==> config.mk <==
export PLATFORM = ihp-sg13g2
export DESIGN_NAME = icache_dump_reader
export DESIGN_NICKNAME = d
export VERILOG_FILES = /design/src/rtl/icache_dump_reader.sv
export SDC_FILE = /design/constraint.sdc
export NUM_CORES = 1
export LEC_CHECK = 0
export BUFFER_PORTS_ARGS = -buffer_cell sg13g2_buf_2
export CAP_MARGIN = 10
export CORE_AREA = 18 18 227 230
export CTS_BUF_LIST = sg13g2_buf_4 sg13g2_buf_8
export DETAILED_ROUTE_END_ITERATION = 7
export DIE_AREA = 0 0 245 248
export PLACE_DENSITY = 0.54
export SYNTH_ARGS = -nofsm -noshare
export SYNTH_HDL_FRONTEND = slang
export SYNTH_SLANG_ARGS = --single-unit
export TNS_END_PERCENT = 10
==> constraint.sdc <==
create_clock -name Clk -period 1.6 [get_ports Clk]
set_clock_uncertainty 0.05 [all_clocks]
set_input_delay 0.08 -clock Clk [delete_from_list [all_inputs] [get_ports Clk]]
set_output_delay 0.08 -clock Clk [all_outputs]
set_load 0.1 [all_outputs]
==> src/rtl/icache_dump_reader.sv <==
// icache_dump_reader: streams {address, data} read back from the instruction SRAM over valid/ready
module icache_dump_reader #(
  parameter int D_WIDTH  = 32,
  parameter int SA_WIDTH = 10
) (
  input  logic                Clk,
  input  logic                Rst,
  input  logic                Start,
  input  logic                Abort,
  input  logic [SA_WIDTH-1:0] Base_Addr,
  input  logic [SA_WIDTH:0]   Count,
  output logic                M_enb,
  output logic                M_web,
  output logic [SA_WIDTH-1:0] MI_Addr,
  input  logic [D_WIDTH-1:0]  MO_do,
  output logic                Out_Valid,
  input  logic                Out_Ready,
  output logic [D_WIDTH-1:0]  Out_Data,
  output logic [SA_WIDTH-1:0] Out_Addr,
  output logic                Busy,
  output logic                Done
);
  typedef enum logic {IDLE, RUN} state_t;
  state_t state, state_nxt;
  logic [SA_WIDTH:0]   rem;
  logic [SA_WIDTH-1:0] nxt_addr, hold_addr, fl_addr;
  logic                inflight;
  logic [D_WIDTH-1:0]  f_data [2];
  logic [SA_WIDTH-1:0] f_addr [2];
  logic                rp, wp;
  logic [1:0]          cnt;
  logic                pop, issue, last, go, done_nxt;
  // Next state, issue credit and completion detection
  always_comb begin
    state_nxt = state;
    pop       = Out_Valid && Out_Ready;
    go        = (state == IDLE) && Start && !Abort;
    issue     = (state == RUN) && !Abort && (rem != '0) &&
                (cnt + 2'(inflight) - 2'(pop) < 2'd2);
    last      = pop && (rem == '0) && !inflight && (cnt == 2'd1);
    done_nxt  = (state == IDLE) ? go && (Count == '0) : last && !Abort;
    if (state == IDLE && go && Count != '0) state_nxt = RUN;
    if (state == RUN && (Abort || last)) state_nxt = IDLE;
  end
  assign M_enb     = issue;
  assign M_web     = 1'b0;
  assign MI_Addr   = issue ? nxt_addr : hold_addr;
  assign Out_Valid = cnt != 2'd0;
  assign Out_Data  = f_data[rp];
  assign Out_Addr  = f_addr[rp];
  assign Busy      = state == RUN;
  // State register and one-cycle completion pulse
  always_ff @(posedge Clk or negedge Rst) begin
    if (!Rst) begin
      state <= IDLE;
      Done  <= 1'b0;
    end else begin
      state <= state_nxt;
      Done  <= done_nxt;
    end
  end
  // Read issue: remaining words, next address and the tag of the read in flight
  always_ff @(posedge Clk or negedge Rst) begin
    if (!Rst) begin
      rem       <= '0;
      nxt_addr  <= '0;
      hold_addr <= '0;
      fl_addr   <= '0;
      inflight  <= 1'b0;
    end else begin
      inflight <= issue;
      if (go && Count != '0) begin
        rem      <= Count;
        nxt_addr <= Base_Addr;
      end else if (issue) begin
        rem       <= rem - (SA_WIDTH+1)'(1);
        nxt_addr  <= nxt_addr + SA_WIDTH'(1);
        hold_addr <= nxt_addr;
        fl_addr   <= nxt_addr;
      end
    end
  end
  // Two-entry output FIFO; Abort flushes it and drops the returning read
  always_ff @(posedge Clk or negedge Rst) begin
    if (!Rst) begin
      f_data[0] <= '0;
      f_data[1] <= '0;
      f_addr[0] <= '0;
      f_addr[1] <= '0;
      rp        <= 1'b0;
      wp        <= 1'b0;
      cnt       <= 2'd0;
    end else if (Abort) begin
      rp  <= 1'b0;
      wp  <= 1'b0;
      cnt <= 2'd0;
    end else begin
      if (inflight) begin
        f_data[wp] <= MO_do;
        f_addr[wp] <= fl_addr;
        wp         <= ~wp;
      end
      if (pop) rp <= ~rp;
      cnt <= cnt + 2'(inflight) - 2'(pop);
    end
  end
endmodule
==> ihp-sg13g2_excerpts/config.mk <==
# From ihp-sg13g2/config.mk (excerpt)
# The design's config.mk overrides what is set with ?=.
export DONT_USE_CELLS += \
sg13g2_lgcp_1 \
sg13g2_sighold \
sg13g2_slgcp_1 \
sg13g2_dfrbp_2
export MIN_ROUTING_LAYER    ?= Metal2
export MAX_ROUTING_LAYER    ?= Metal5
==> ihp-sg13g2_excerpts/tech.lef <==
# From ihp-sg13g2/lef/sg13g2_tech.lef (excerpt)
LAYER Metal1
  TYPE ROUTING ;
  DIRECTION HORIZONTAL ;
  PITCH 0.42 ;
  WIDTH 0.16 ;
END Metal1
LAYER Metal2
  TYPE ROUTING ;
  DIRECTION VERTICAL ;
  PITCH 0.48 ;
  WIDTH 0.20 ;
END Metal2
LAYER Metal3
  TYPE ROUTING ;
  DIRECTION HORIZONTAL ;
  PITCH 0.42 ;
  WIDTH 0.20 ;
END Metal3
LAYER Metal4
  TYPE ROUTING ;
  DIRECTION VERTICAL ;
  PITCH 0.48 ;
  WIDTH 0.20 ;
END Metal4
LAYER Metal5
  TYPE ROUTING ;
  DIRECTION HORIZONTAL ;
  PITCH 0.42 ;
  WIDTH 0.20 ;
END Metal5
# From ihp-sg13g2/lef/sg13g2_stdcell.lef (excerpt)
SITE CoreSite
  CLASS CORE ;
  SIZE 0.48 BY 3.78 ;
END CoreSite
==> ihp-sg13g2_excerpts/setRC.tcl <==
# From ihp-sg13g2/setRC.tcl (excerpt)
# kohm/um and pF/um, for estimates until the routed wires are extracted.
set_layer_rc -layer Metal2 -resistance 2.53519E-03 -capacitance 1.69121E-04
set_layer_rc -layer Metal3 -resistance 1.54329E-03 -capacitance 1.82832E-04
set_layer_rc -layer Metal4 -resistance 6.31424E-04 -capacitance 1.66454E-04
set_layer_rc -layer Metal5 -resistance 6.84051E-04 -capacitance 8.57431E-05
set_wire_rc -signal -resistance 2.07259E-03 -capacitance 1.73072E-04
set_wire_rc -clock -resistance 2.48603E-03 -capacitance 1.44812E-04
==> ihp-sg13g2_excerpts/cells.lib <==
/* Parts of the Liberty data used for synthesis and timing (excerpt, values as in the source).
   Cells: for some kinds of gate, the type with the most total area after synthesis of run 1. Some
   cells of the worst setup path after synthesis of run 1 are included. Delay tables are given for
   some arcs of that path, cut to the rows and columns near its slews and loads. Where several
   tables fit an arc's edges, the slowest sets its delay; tables that set no delay on this path are
   left out. The other tables are samples, cut to their first index points. Everything else is left
   out. */
/* ihp-sg13g2/lib/sg13g2_stdcell_typ_1p20V_25C.lib */
library (sg13g2_stdcell_typ_1p20V_25C) {
  delay_model : table_lookup;
  capacitive_load_unit (1,pf);
  leakage_power_unit : "1pW";
  time_unit : "1ns";
  voltage_unit : "1V";
  input_threshold_pct_fall : 50;
  input_threshold_pct_rise : 50;
  nom_temperature : 25;
  nom_voltage : 1.2;
  output_threshold_pct_fall : 50;
  output_threshold_pct_rise : 50;
  slew_lower_threshold_pct_fall : 20;
  slew_lower_threshold_pct_rise : 20;
  slew_upper_threshold_pct_fall : 80;
  slew_upper_threshold_pct_rise : 80;
  operating_conditions (sg13g2_stdcell_typ_1p20V_25C) {
    process : 1;
    temperature : 25;
    voltage : 1.2;
  }
  power_lut_template (POWER_7x7ds1) {
    variable_1 : input_transition_time;
    variable_2 : total_output_net_capacitance;
  }
  lu_table_template (TIMING_DELAY_7x7ds1) {
    variable_1 : input_net_transition;
    variable_2 : total_output_net_capacitance;
  }
  power_lut_template (passive_POWER_7x1ds1) {
    variable_1 : input_transition_time;
  }
  cell (sg13g2_buf_16) {
    area : 45.36;
    pin (X) {
      direction : "output";
      function : "A";
      timing () {
        related_pin : "A";
        timing_sense : positive_unate;
        timing_type : combinational;
        cell_fall (TIMING_DELAY_7x7ds1) {
          index_1 ("0.0186, 0.0966");
          index_2 ("0.001, 0.3744");
          values ( \
            "0.0631229, 0.12956", \
            "0.100157, 0.167888" \
          );
        }
      }
    }
    pin (A) {
      direction : "input";
      capacitance : 0.0170499;
      rise_capacitance : 0.0173358;
      fall_capacitance : 0.016764;
    }
  }
  cell (sg13g2_buf_8) {
    area : 23.5872;
    pin (X) {
      direction : "output";
      function : "A";
      timing () {
        related_pin : "A";
        timing_sense : positive_unate;
        timing_type : combinational;
        cell_fall (TIMING_DELAY_7x7ds1) {
          index_1 ("0.0186, 0.0966, 0.174");
          index_2 ("0.001, 0.1872");
          values ( \
            "0.0630408, 0.128584", \
            "0.100198, 0.166951", \
            "0.124937, 0.193854" \
          );
        }
      }
    }
    pin (A) {
      direction : "input";
      capacitance : 0.00856578;
      rise_capacitance : 0.00870885;
      fall_capacitance : 0.00842272;
    }
  }
  cell (sg13g2_dfrbpq_1) {
    area : 48.9888;
    cell_leakage_power : 510.516;
    pin (Q) {
      direction : "output";
      function : "IQ";
      timing () {
        related_pin : "CLK";
        timing_sense : non_unate;
        timing_type : rising_edge;
        cell_rise (TIMING_DELAY_7x7ds1) {
          index_1 ("0.0186, 0.0966, 0.174");
          index_2 ("0.108, 0.18");
          values ( \
            "0.456284, 0.655461", \
            "0.494267, 0.693571", \
            "0.519756, 0.718981" \
          );
        }
      }
    }
    pin (CLK) {
      direction : "input";
      capacitance : 0.00276968;
      rise_capacitance : 0.00296935;
      fall_capacitance : 0.00253673;
      internal_power () {
        rise_power (passive_POWER_7x1ds1) {
          index_1 ("0.0186, 0.0966, 0.174");
          values ( \
            "0.0110468, 0.0106605, 0.0106869" \
          );
        }
      }
    }
    pin (D) {
      direction : "input";
      capacitance : 0.00141962;
      rise_capacitance : 0.00140953;
      fall_capacitance : 0.00142972;
    }
    pin (RESET_B) {
      direction : "input";
      capacitance : 0.00508666;
      rise_capacitance : 0.00509659;
      fall_capacitance : 0.00507838;
    }
    ff (IQ,IQN) {
      clear : "RESET_B'";
      clocked_on : "CLK";
      next_state : "D";
    }
  }
  cell (sg13g2_mux2_1) {
    area : 18.144;
    cell_leakage_power : 246.339;
    pin (X) {
      direction : "output";
      function : "(!S*A0)+(S*A1)";
      timing () {
        related_pin : "S";
        timing_sense : negative_unate;
        timing_type : combinational;
        when : "(A0 * !A1)";
        cell_rise (TIMING_DELAY_7x7ds1) {
          index_1 ("0.0186, 0.0966");
          index_2 ("0.0648, 0.108");
          values ( \
            "0.300162, 0.420002", \
            "0.333675, 0.453421" \
          );
        }
      }
      internal_power () {
        related_pin : "S";
        rise_power (POWER_7x7ds1) {
          index_1 ("0.0186, 0.0966, 0.174");
          index_2 ("0.001, 0.0234");
          values ( \
            "0.00907677, 0.00945737", \
            "0.00898543, 0.00934673", \
            "0.00895423, 0.00924473" \
          );
        }
      }
    }
    pin (A0) {
      direction : "input";
      capacitance : 0.00278055;
      rise_capacitance : 0.00282301;
      fall_capacitance : 0.00273808;
    }
    pin (A1) {
      direction : "input";
      capacitance : 0.00288461;
      rise_capacitance : 0.0029269;
      fall_capacitance : 0.00284232;
    }
    pin (S) {
      direction : "input";
      capacitance : 0.00505031;
      rise_capacitance : 0.00509659;
      fall_capacitance : 0.00500403;
    }
  }
  cell (sg13g2_nand2b_1) {
    area : 9.072;
    pin (Y) {
      direction : "output";
      function : "!(!A_N*B)";
      timing () {
        related_pin : "B";
        timing_sense : negative_unate;
        timing_type : combinational;
        cell_fall (TIMING_DELAY_7x7ds1) {
          index_1 ("0.174, 0.3294, 0.6408");
          index_2 ("0.001, 0.0234");
          values ( \
            "0.0754259, 0.198831", \
            "0.0940075, 0.24977", \
            "0.118875, 0.329258" \
          );
        }
      }
    }
    pin (A_N) {
      direction : "input";
      capacitance : 0.00224218;
      rise_capacitance : 0.0022721;
      fall_capacitance : 0.00221226;
    }
    pin (B) {
      direction : "input";
      capacitance : 0.00302537;
      rise_capacitance : 0.00314371;
      fall_capacitance : 0.00290704;
    }
  }
  cell (sg13g2_o21ai_1) {
    area : 9.072;
    cell_leakage_power : 126.64;
    pin (Y) {
      direction : "output";
      function : "!((A1+A2)*B1)";
    }
    pin (A1) {
      direction : "input";
      capacitance : 0.00337155;
      rise_capacitance : 0.00346418;
      fall_capacitance : 0.00327892;
    }
    pin (A2) {
      direction : "input";
      capacitance : 0.0033406;
      rise_capacitance : 0.00352754;
      fall_capacitance : 0.00315366;
    }
    pin (B1) {
      direction : "input";
      capacitance : 0.00320963;
      rise_capacitance : 0.00329962;
      fall_capacitance : 0.00311964;
    }
  }
  cell (sg13g2_or3_1) {
    area : 12.7008;
    pin (X) {
      direction : "output";
      function : "(A+B+C)";
      timing () {
        related_pin : "A";
        timing_sense : positive_unate;
        timing_type : combinational;
        cell_fall (TIMING_DELAY_7x7ds1) {
          index_1 ("0.0186, 0.0966, 0.174");
          index_2 ("0.001, 0.0234");
          values ( \
            "0.132965, 0.207909", \
            "0.159973, 0.235072", \
            "0.178827, 0.255109" \
          );
        }
      }
    }
    pin (A) {
      direction : "input";
      capacitance : 0.00259423;
      rise_capacitance : 0.00260481;
      fall_capacitance : 0.00258366;
    }
    pin (B) {
      direction : "input";
      capacitance : 0.00252763;
      rise_capacitance : 0.00256438;
      fall_capacitance : 0.00249088;
    }
    pin (C) {
      direction : "input";
      capacitance : 0.00240308;
      rise_capacitance : 0.00249939;
      fall_capacitance : 0.00230678;
    }
  }
  cell (sg13g2_xnor2_1) {
    area : 14.5152;
    cell_leakage_power : 194.767;
    pin (Y) {
      direction : "output";
      function : "!(A^B)";
    }
    pin (A) {
      direction : "input";
      capacitance : 0.00562179;
      rise_capacitance : 0.00565498;
      fall_capacitance : 0.0055886;
    }
    pin (B) {
      direction : "input";
      capacitance : 0.00508831;
      rise_capacitance : 0.00510961;
      fall_capacitance : 0.00506701;
    }
  }
}
# Yosys cells after proc, flatten, opt, wreduce, memory -nomap -nowiden
# Cells that the tools add are included.
# totals
regBits,132
latchBits,0
ram_bits,0
rom_bits,0
input_bits,58
output_inout_bits,57
elab_cells,85
n_memories,0
# classes
add_sub_neg,4
multipliers,0
div,0
order_cmp,4
eq_ne,1
n_shift,0
muxes,25
n_bitwise,7
reduce_logical,30
# op_table
cell,n
two-way mux 32 bit,4
two-way mux 10 bit,7
bitwise mux 64 bit,1
demux 32 bit (select 1 bit),1
logical NOT 11 bit,2
two-way mux 11 bit,2
nonzero test 11 bit,2
bitwise mux 20 bit,1
logical AND 1 bit,16
"subtractor 11 x 1 -> 11 bit, second input constant",1
"adder 10 x 1 -> 10 bit, second input constant",1
demux 10 bit (select 1 bit),1
nonzero test 2 bit,5
two-way mux 1 bit,7
NOT 1 bit,5
">= comparator 2 bit, second input constant",2
NOT 1 -> 2 bit,2
AND reduction 2 bit,2
adder 2 x 1 -> 2 bit,1
"equality test 2 x 1 -> 1 bit, second input constant",1
logical NOT 1 bit,2
"< comparator 2 x 1 -> 1 bit, second input constant",1
"< comparator 2 bit, second input constant",1
two-way mux 2 bit,1
other kinds (2),2

# Longest topological paths before layout
# Gate-level depths: netlist of run 1.
# logic_depth
depth_word,8
depth_mapped,9
mapped_depth_nobuf,6

# Worst setup path after synthesis of run 1
# No wires, ideal clock.
# synth_timing
kind,register -> output
start,"register state, in the netlist Busy"
end,output MI_Addr[1]
arrival_ps,1465
required_ps,1470
setup_slack_ps,5
path_stages_with_launch,7
path_buffers,3
path_cell_list,dfrbpq_1 -> nand2b_1 -> buf_1 -> or3_1 -> buf_8 -> buf_16 -> mux2_1
# synth_between
elab_chain_len,4
# synth_lines
element,line,text
from (decl),24,"state_t state, state_nxt;"
from (signal assigned),58,state <= state_nxt;
logical AND 1 bit (3 in series),38,issue = (state == RUN) && !Abort && (rem != '0) &&
two-way mux 10 bit,-,
to (decl),14,"output logic [SA_WIDTH-1:0] MI_Addr,"
# Every way passes these cells.

# Worst setup path after layout of run 1
# layout_timing
start,register rem[7]
end,output MI_Addr[6]
# layout_between
elab_chain_len,4
# layout_lines
element,line,text
from (decl),25,logic [SA_WIDTH:0] rem;
from (signal assigned),73,rem <= Count;
from (signal assigned),76,rem <= rem - (SA_WIDTH+1)'(1);
nonzero test 11 bit,38,
logical AND 1 bit (2 in series),38,
two-way mux 10 bit,-,
# Every way passes these cells.

# Use of the excerpt's cells after synthesis of run 1
# synth_cells_by_type
cell,n,total_area_um2
dfrbpq_1,132,6466.5
mux2_1,153,2776.0
xnor2_1,17,246.8
o21ai_1,22,199.6
buf_16,3,136.1
buf_8,3,70.8
nand2b_1,4,36.3
or3_1,1,12.7
types not in the excerpt (26),143,1291.8
total,478,11236.5

# Cell delays on the worst setup path before layout of run 1
# No wires, ideal clock.
# synth_launch
kind,register -> output
launch_clock_arrival_ns,0.0000
# synth_arcs
cell,arc,edges,input_slew_ns,output_load_pF,cell_delay_ns
dfrbpq_1,CLK->Q,rise->rise,0.0000,0.1084,0.4483
nand2b_1,B->Y,rise->fall,0.4439,0.0022,0.1128
buf_1,A->X,fall->fall,0.0765,0.0224,0.1307
or3_1,A->X,fall->fall,0.0773,0.0084,0.1782
buf_8,A->X,fall->fall,0.0507,0.0851,0.1081
buf_16,A->X,fall->fall,0.0477,0.0500,0.0857
mux2_1,S->X,fall->rise,0.0262,0.1000,0.4011
# synth_capture
arrival_ns,1.4650
required_ns,1.4700
setup_slack_ns,0.0050

==> results.yml, run 1 <==
outcome:
  outcome: "finished, violations left"
  violations: "max-fanout violations, negative setup slack"
route:
  dr.max_layer_used: "Metal4"
  viasPerCell: 6.02
  metal3_length_um: 10400
  wl_metal4_um: 330
  drc: 0
  wl_um: 23200
  ant_nets: 0
  drt_iter0_markers: 142
  wl_metal2_um: 12400
  drt_pass1_iterations: 4
  wl_per_cell_um: 31.3
  vias: 4458
logic_synthesis:
  syn_area_um2: 11200
  netlist_instances: 478
  ys_seq_elements: 132
  ys_warn_count: 1
  synth.area.top_cells: "dfrbpq_1, mux2_1, xnor2_1"
  yosysTopAreaCell: "dfrbpq_1"
  avgSynthCellArea_um2: 23.5
  syn_nets: 536
  ys_seq_area_frac: 0.575
  synth.distinct_cells: 34
  synth_ff_type: "dfrbpq_1"
  synthDominantCellAreaShare: 0.575
floorplanning:
  row_count: 55
  die_area_um2: 60800
  tap_cells: 0
  placeableCoreArea_um2: 43300
  die-width_um: 245
  ios: 115
  start_util: 0.259
  die_h_um: 248
critical_path:
  r2r_end: "nxt_addr[7]$_DFFE_PN0P_"
  ff2ff_setup_slack_ps: 150
  critPathKind: "flip-flop to output port"
  cp_slowest_cell: "or4_2"
  crit_chain: "or4_2 > nor4_2 > or3_2 > buf_8 > mux2_2 > buf_16"
  max_stage_delay_ps: 260
  crit_fanout: 7
  worst_setup_path_end_kind: "output port"
  required_ps: 1470
  startpoint_type: "flip-flop"
  rr_worst_depth: 8
  worstReg2RegStart: "cnt[0]$_DFF_PN0_"
  arrival_ps: 1500
grt:
  grt_pass1_wl_um: 36200
  grt_start_max_net_pins: 17
  first_global_vias: 5018
  grt_overflow: 0
  antenna_found_initial: 0
  track_usage: 0.0514
final_layout:
  drive_above_1_share: 0.270
  stdcell_count: 740
  syn_to_final_growth_pct: 36.0
  finalNetCount: 796
  diodes: 0
timing:
  drv_fanout: 1
  max_freq_mhz: 612
  hold_violations: 0
  finalSetupViolCount: 9
  max-slew-margin-rel: 0.891
  final_max_slew_viol_count: 0
  layout_setup_ws_ps: -33.7
  rsz0062_at_grt: "yes"
  finalCritPeriodShare: 1.02
  hold_slack_ps: 98.0
  worstMarginPinSlew_ps: 273
  period_minus_slack_ps: 1630
power:
  ir_drop_mv: 8.10
  leakagePower_nw: 1890
  power_w: 0.0141
  power.density_nw_per_um2: 924
clocking:
  tritoncts: "built"
  cts_buffers: 49
  htreeDepth: 5
  root_buffer: "buf_8"
  clkSinkCount: 132
  cts.path.max_buffers: 3
  clk_latency_ps: 300
  clk_pin_slew_ps: 30
flow_run:
  cap_violations: 0
placement:
  dpl.hpwl_um: 17200
  place_inst: 621
  globalplace.congestion: 0.525
  io_buffers: 113
hold_path:
  timing.hold.worst.class: "primary input to async pin"
-- layout by cell type, fill, tap and decap left out, types with 8 or more instances in the layout --
cell type / instances
a21oi_1: 9
buf_1: 65
buf_16: 18
buf_2: 101
buf_8: 56
dfrbpq_1: 125
dlygate4sd3_1: 56
inv_1: 10
mux2_1: 144
mux2_2: 9
nand2_1: 25
nand3_1: 8
nor2_1: 11
nor4_1: 16
o21ai_1: 22
xnor2_1: 17
-- how the worst max path moves through the flow --
stage / slack [ps] / cells past startpoint / from / end
after detailed placement: 50 / 6 / rem[0]$_DFFE_PN0P_ / MI_Addr[2]
after global routing: -130 / 6 / rem[9]$_DFFE_PN0P_ / MI_Addr[6]
after CTS: -100 / 6 / rem[9]$_DFFE_PN0P_ / MI_Addr[6]
final: -30 / 6 / rem[7]$_DFFE_PN0P_ / MI_Addr[6]
after floorplan: 5 / 6 / Busy$_DFFE_PN0P_ / MI_Addr[1]
after global placement: 100 / 6 / rem[0]$_DFFE_PN0P_ / MI_Addr[2]
-- synthesized netlist by cell type, types with 4 or more instances --
| library cell | instances |
|---|---|
| nor3_1 | 4 |
| buf_2 | 5 |
| xnor2_1 | 17 |
| nand2b_1 | 4 |
| nor2_1 | 11 |
| o21ai_1 | 22 |
| inv_1 | 6 |
| nor4_1 | 17 |
| a21oi_1 | 9 |
| and2_1 | 4 |
| buf_1 | 26 |
| nand3_1 | 8 |
| dfrbpq_1 | 132 |
| nand2_1 | 25 |
| mux2_1 | 153 |
-- per-stage QoR --
stage	utilization	TNS (ps)	worst slack [ps]	area [um^2]
6_report	0.353	-194	-33.7	15300
5_1_grt	0.353	-1190	-126	15300
4_1_cts	0.352	-866	-95.5	15300
3_5_place_dp	0.301	0	45.5	13000
3_3_place_gp	0.301	0	98.0	13000
2_1_floorplan	-	0	5.02	11200
-- cell families (layout without fill, tap and decap cells) --
group                  after synthesis  after routing  synth area share
AO/OA/AOI/OAI                       36             36            0.0307
XOR/XNOR                            18             18            0.0233
buffers and inverters               46            308            0.0463
flip-flops                         132            132             0.575
multiplexers                       153            153             0.247
other                                1              1          0.000646
AND/OR/NAND/NOR                     92             92            0.0765
-- critical path, delay by kind of cell, from the launching register on --
family | cells | cell delay [ps]
mux | 1 | 210
simple gates | 3 | 600
buf+inv | 2 | 220
flops | 1 | 180
-- where the power goes --
group,internal [W],switching [W]
registers,0.00591,0.000422
logic,0.00184,0.00263
clock network,0.00224,0.00108
total,0.00999,0.00413
-- final cells by class --
cell class | count | area [um^2]
clock buffer | 49 | 1160
clock inverter | 4 | 21.8
fill | 2651 | 28000
inverter | 7 | 50.8
multi-input combinational | 299 | 4270
sequential | 132 | 6480
tie | 1 | 7.26
timing repair buffer | 248 | 3300
-- sequential cells by signal (all words and copies together) (netlist names) --
name	cells
rem	11
f_addr	20
rp	1
fl_addr	10
hold_addr	10
cnt	2
f_data	64
Busy	1
inflight	1
nxt_addr	10
Done	1
wp	1
-- per-layer routing --
layer / global-route usage / vias to the layer above
Metal1: - / 2321
Metal2: 0.125 / 2080
Metal3: 0.0849 / 57
Metal4: 0 / 0
Metal5: 0 / -
-- repair_timing --
| item | in CTS | in global routing |
|---|---|---|
| setup buffers | 8 | 2 |
| endpoints found under the setup margin | 11 | 11 |
| resized for setup | 20 | 2 |
| endpoints found under the hold margin | 87 | 0 |
| hold buffers | 56 | 0 |
| cloned | 0 | 0 |
| pin swaps | 5 | 3 |
(Power assumes the default switching activity.)
==> run 2: changes to the inputs <==
--- a/config.mk
+++ b/config.mk
@@ -7,11 +7,11 @@
 export LEC_CHECK = 0
 export BUFFER_PORTS_ARGS = -buffer_cell sg13g2_buf_2
 export CAP_MARGIN = 10
-export CORE_AREA = 18 18 227 230
+export CORE_AREA = 18 18 162 165
 export CTS_BUF_LIST = sg13g2_buf_4 sg13g2_buf_8
 export DETAILED_ROUTE_END_ITERATION = 7
-export DIE_AREA = 0 0 245 248
-export PLACE_DENSITY = 0.54
+export DIE_AREA = 0 0 180 183
+export PLACE_DENSITY = 0.91
 export SYNTH_ARGS = -nofsm -noshare
 export SYNTH_HDL_FRONTEND = slang
 export SYNTH_SLANG_ARGS = --single-unit
==> run 2 against run 1 <==
Net effect:
- the run still ends with max-fanout violations, negative setup slack unresolved
- fmax grew 1.5%
- combinational power shrank 4.7%
- cell area shrank 2.0%
- clock-buffer cell count is the same
- sequential share of layout area grew 0.86 points
- critical path type unchanged
- largest power group unchanged
- highest routed layer unchanged
==> results.yml, run 2 (synthesis gave the netlist of run 1 again) <==
critical_path:
  required_ps: 1470
  worst_setup_path_end_kind: "output port"
  startpoint_type: "flip-flop"
  critPathKind: "flip-flop to output port"
  cp-startpoint: "rem[7]$_DFFE_PN0P_"
  crit_chain: "or4_2 > nor4_2 > or3_1 > buf_8 > mux2_2 > buf_16"
  cp_slowest_cell: "or4_2"
  arrival_ps: 1480
  worstReg2RegStart: "rem[7]$_DFFE_PN0P_"
  path_delay_family: "simple AND/OR/NAND/NOR gates"
  crit_fanout: 8
  cp_num_buf_inv: 2
  max_stage_delay_ps: 250
route:
  drt_iter0_markers: 374
  drt_pass1_iterations: 4
  ant_nets: 0
  drc: 0
  viasPerCell: 6.34
  vias: 4639
  wl_um: 23500
  wl_per_cell_um: 32.1
grt:
  grt_overflow: 0
  grt_pass1_wl_um: 36400
  grt_start_max_net_pins: 17
  track_usage: 0.0964
  antenna_found_initial: 0
  first_global_vias: 4919
timing:
  final_max_slew_viol_count: 0
  max_freq_mhz: 621
  finalCritPeriodShare: 1.01
  finalSetupViolCount: 5
  setup_tns_ps: -24.4
  hold_slack_ps: 23.1
  rsz0062_at_grt: "yes"
  max-slew-margin-rel: 0.870
  worstMarginPinSlew_ps: 325
  drv_fanout: 1
  layout_setup_ws_ps: -9.89
  hold_violations: 0
  period_minus_slack_ps: 1610
clocking:
  clkSinkCount: 132
  cts_buffers: 49
  htreeDepth: 5
  root_buffer: "buf_8"
  cts.path.max_buffers: 3
  tritoncts: "built"
  clk_latency_ps: 290
  clk_pin_slew_ps: 20
final_layout:
  top_regs: "f_data (64), f_addr (20), rem (11)"
  final_cell_mix: "mux2_1, dfrbpq_1, buf_2, buf_8, dlygate4sd3_1"
  largest_reg_flops: 64
  finalNetCount: 788
  final_common_cell: "mux2_1"
  syn_to_final_growth_pct: 33.3
  drive_above_1_share: 0.284
  diodes: 0
  top_register: "f_data"
  nFillCells: 732
outcome:
  violations: "max-fanout violations, negative setup slack"
  outcome: "finished, violations left"
placement:
  pre_cts_slack_ps: 129
  globalplace.congestion: 0.544
  io_buffers: 113
  dpl.hpwl_um: 15700
floorplanning:
  row_count: 38
  die_h_um: 183
  die-width_um: 180
  start_util: 0.545
  ios: 115
  tap_cells: 0
  die_area_um2: 32900
  placeableCoreArea_um2: 20600
hold_path:
  timing.hold.worst.class: "primary input to flip-flop"
  holdCritStartpoint: "Out_Ready"
power:
  ir_drop_mv: 12.0
  power.density_nw_per_um2: 931
  leakagePower_nw: 518
flow_run:
  cap_violations: 0
run 2: cell type report:
class,count,area [um^2],share of cell area
inverter,7,50.8,0.00339
timing repair buffer,240,2970,0.198
clock inverter,4,21.8,0.00145
sequential,132,6480,0.433
clock buffer,49,1160,0.0771
tie,1,7.26,0.000484
multi-input combinational,299,4300,0.287
run 2: path summary, 6_finish.rpt:
| check | to | slack, ps | cells after the start |
|---|---|---|---|
| setup / recovery | MI_Addr[6] | -10 | 6 |
| hold / removal | rp$_DFFE_PN0P_ | 20 | 4 |
| setup reg to reg | nxt_addr[9]$_DFFE_PN0P_ | 120 | 7 |
| hold reg to reg | hold_addr[0]$_DFFE_PN0N_ | 260 | 1 |
| max in group asynchronous | f_data[53]$_DFFE_PN0P_ | 860 | 4 |
| min in group asynchronous | f_data[8]$_DFFE_PN0P_ | 130 | 2 |
run 2: metrics by stage:
stage	instances	util	power (W)	instance area (um^2)
6_report	732	0.727	0.0140	15000
5_1_grt	732	0.727	0.0144	15000
4_1_cts	731	0.724	0.0139	14900
3_5_place_dp	614	0.617	0.0104	12700
3_3_place_gp	614	0.617	0.0103	12700
2_1_floorplan	478	-	0.00921	11200
run 2: worst reg2reg max path, stage by stage (launching register included):
cell	delay (ps)
dfrbpq_2	180
or4_2	250
nor4_2	140
buf_1	170
buf_1	210
nor4_2	90
xnor2_1	120
o21ai_1	130
run 2: timing repair:
item,CTS,global route
setup buffers,9,1
pin swaps,5,3
hold endpoints to repair,87,0
resized for setup,20,9
hold buffers,55,0
setup endpoints to repair,10,25
run 2: routing by layer:
metal	GRT usage	routed length [um]	vias up
Metal1	-	-	2303
Metal2	0.259	13100	2208
Metal3	0.141	9710	128
Metal4	0.00165	710	0
Metal5	0	0	-
run 2: power by group:
| group | switching (W) | internal, W |
|---|---|---|
| Sequential | 0.000466 | 0.00591 |
| Clock | 0.00108 | 0.00224 |
| Combinational | 0.00264 | 0.00162 |
| Total | 0.00418 | 0.00977 |
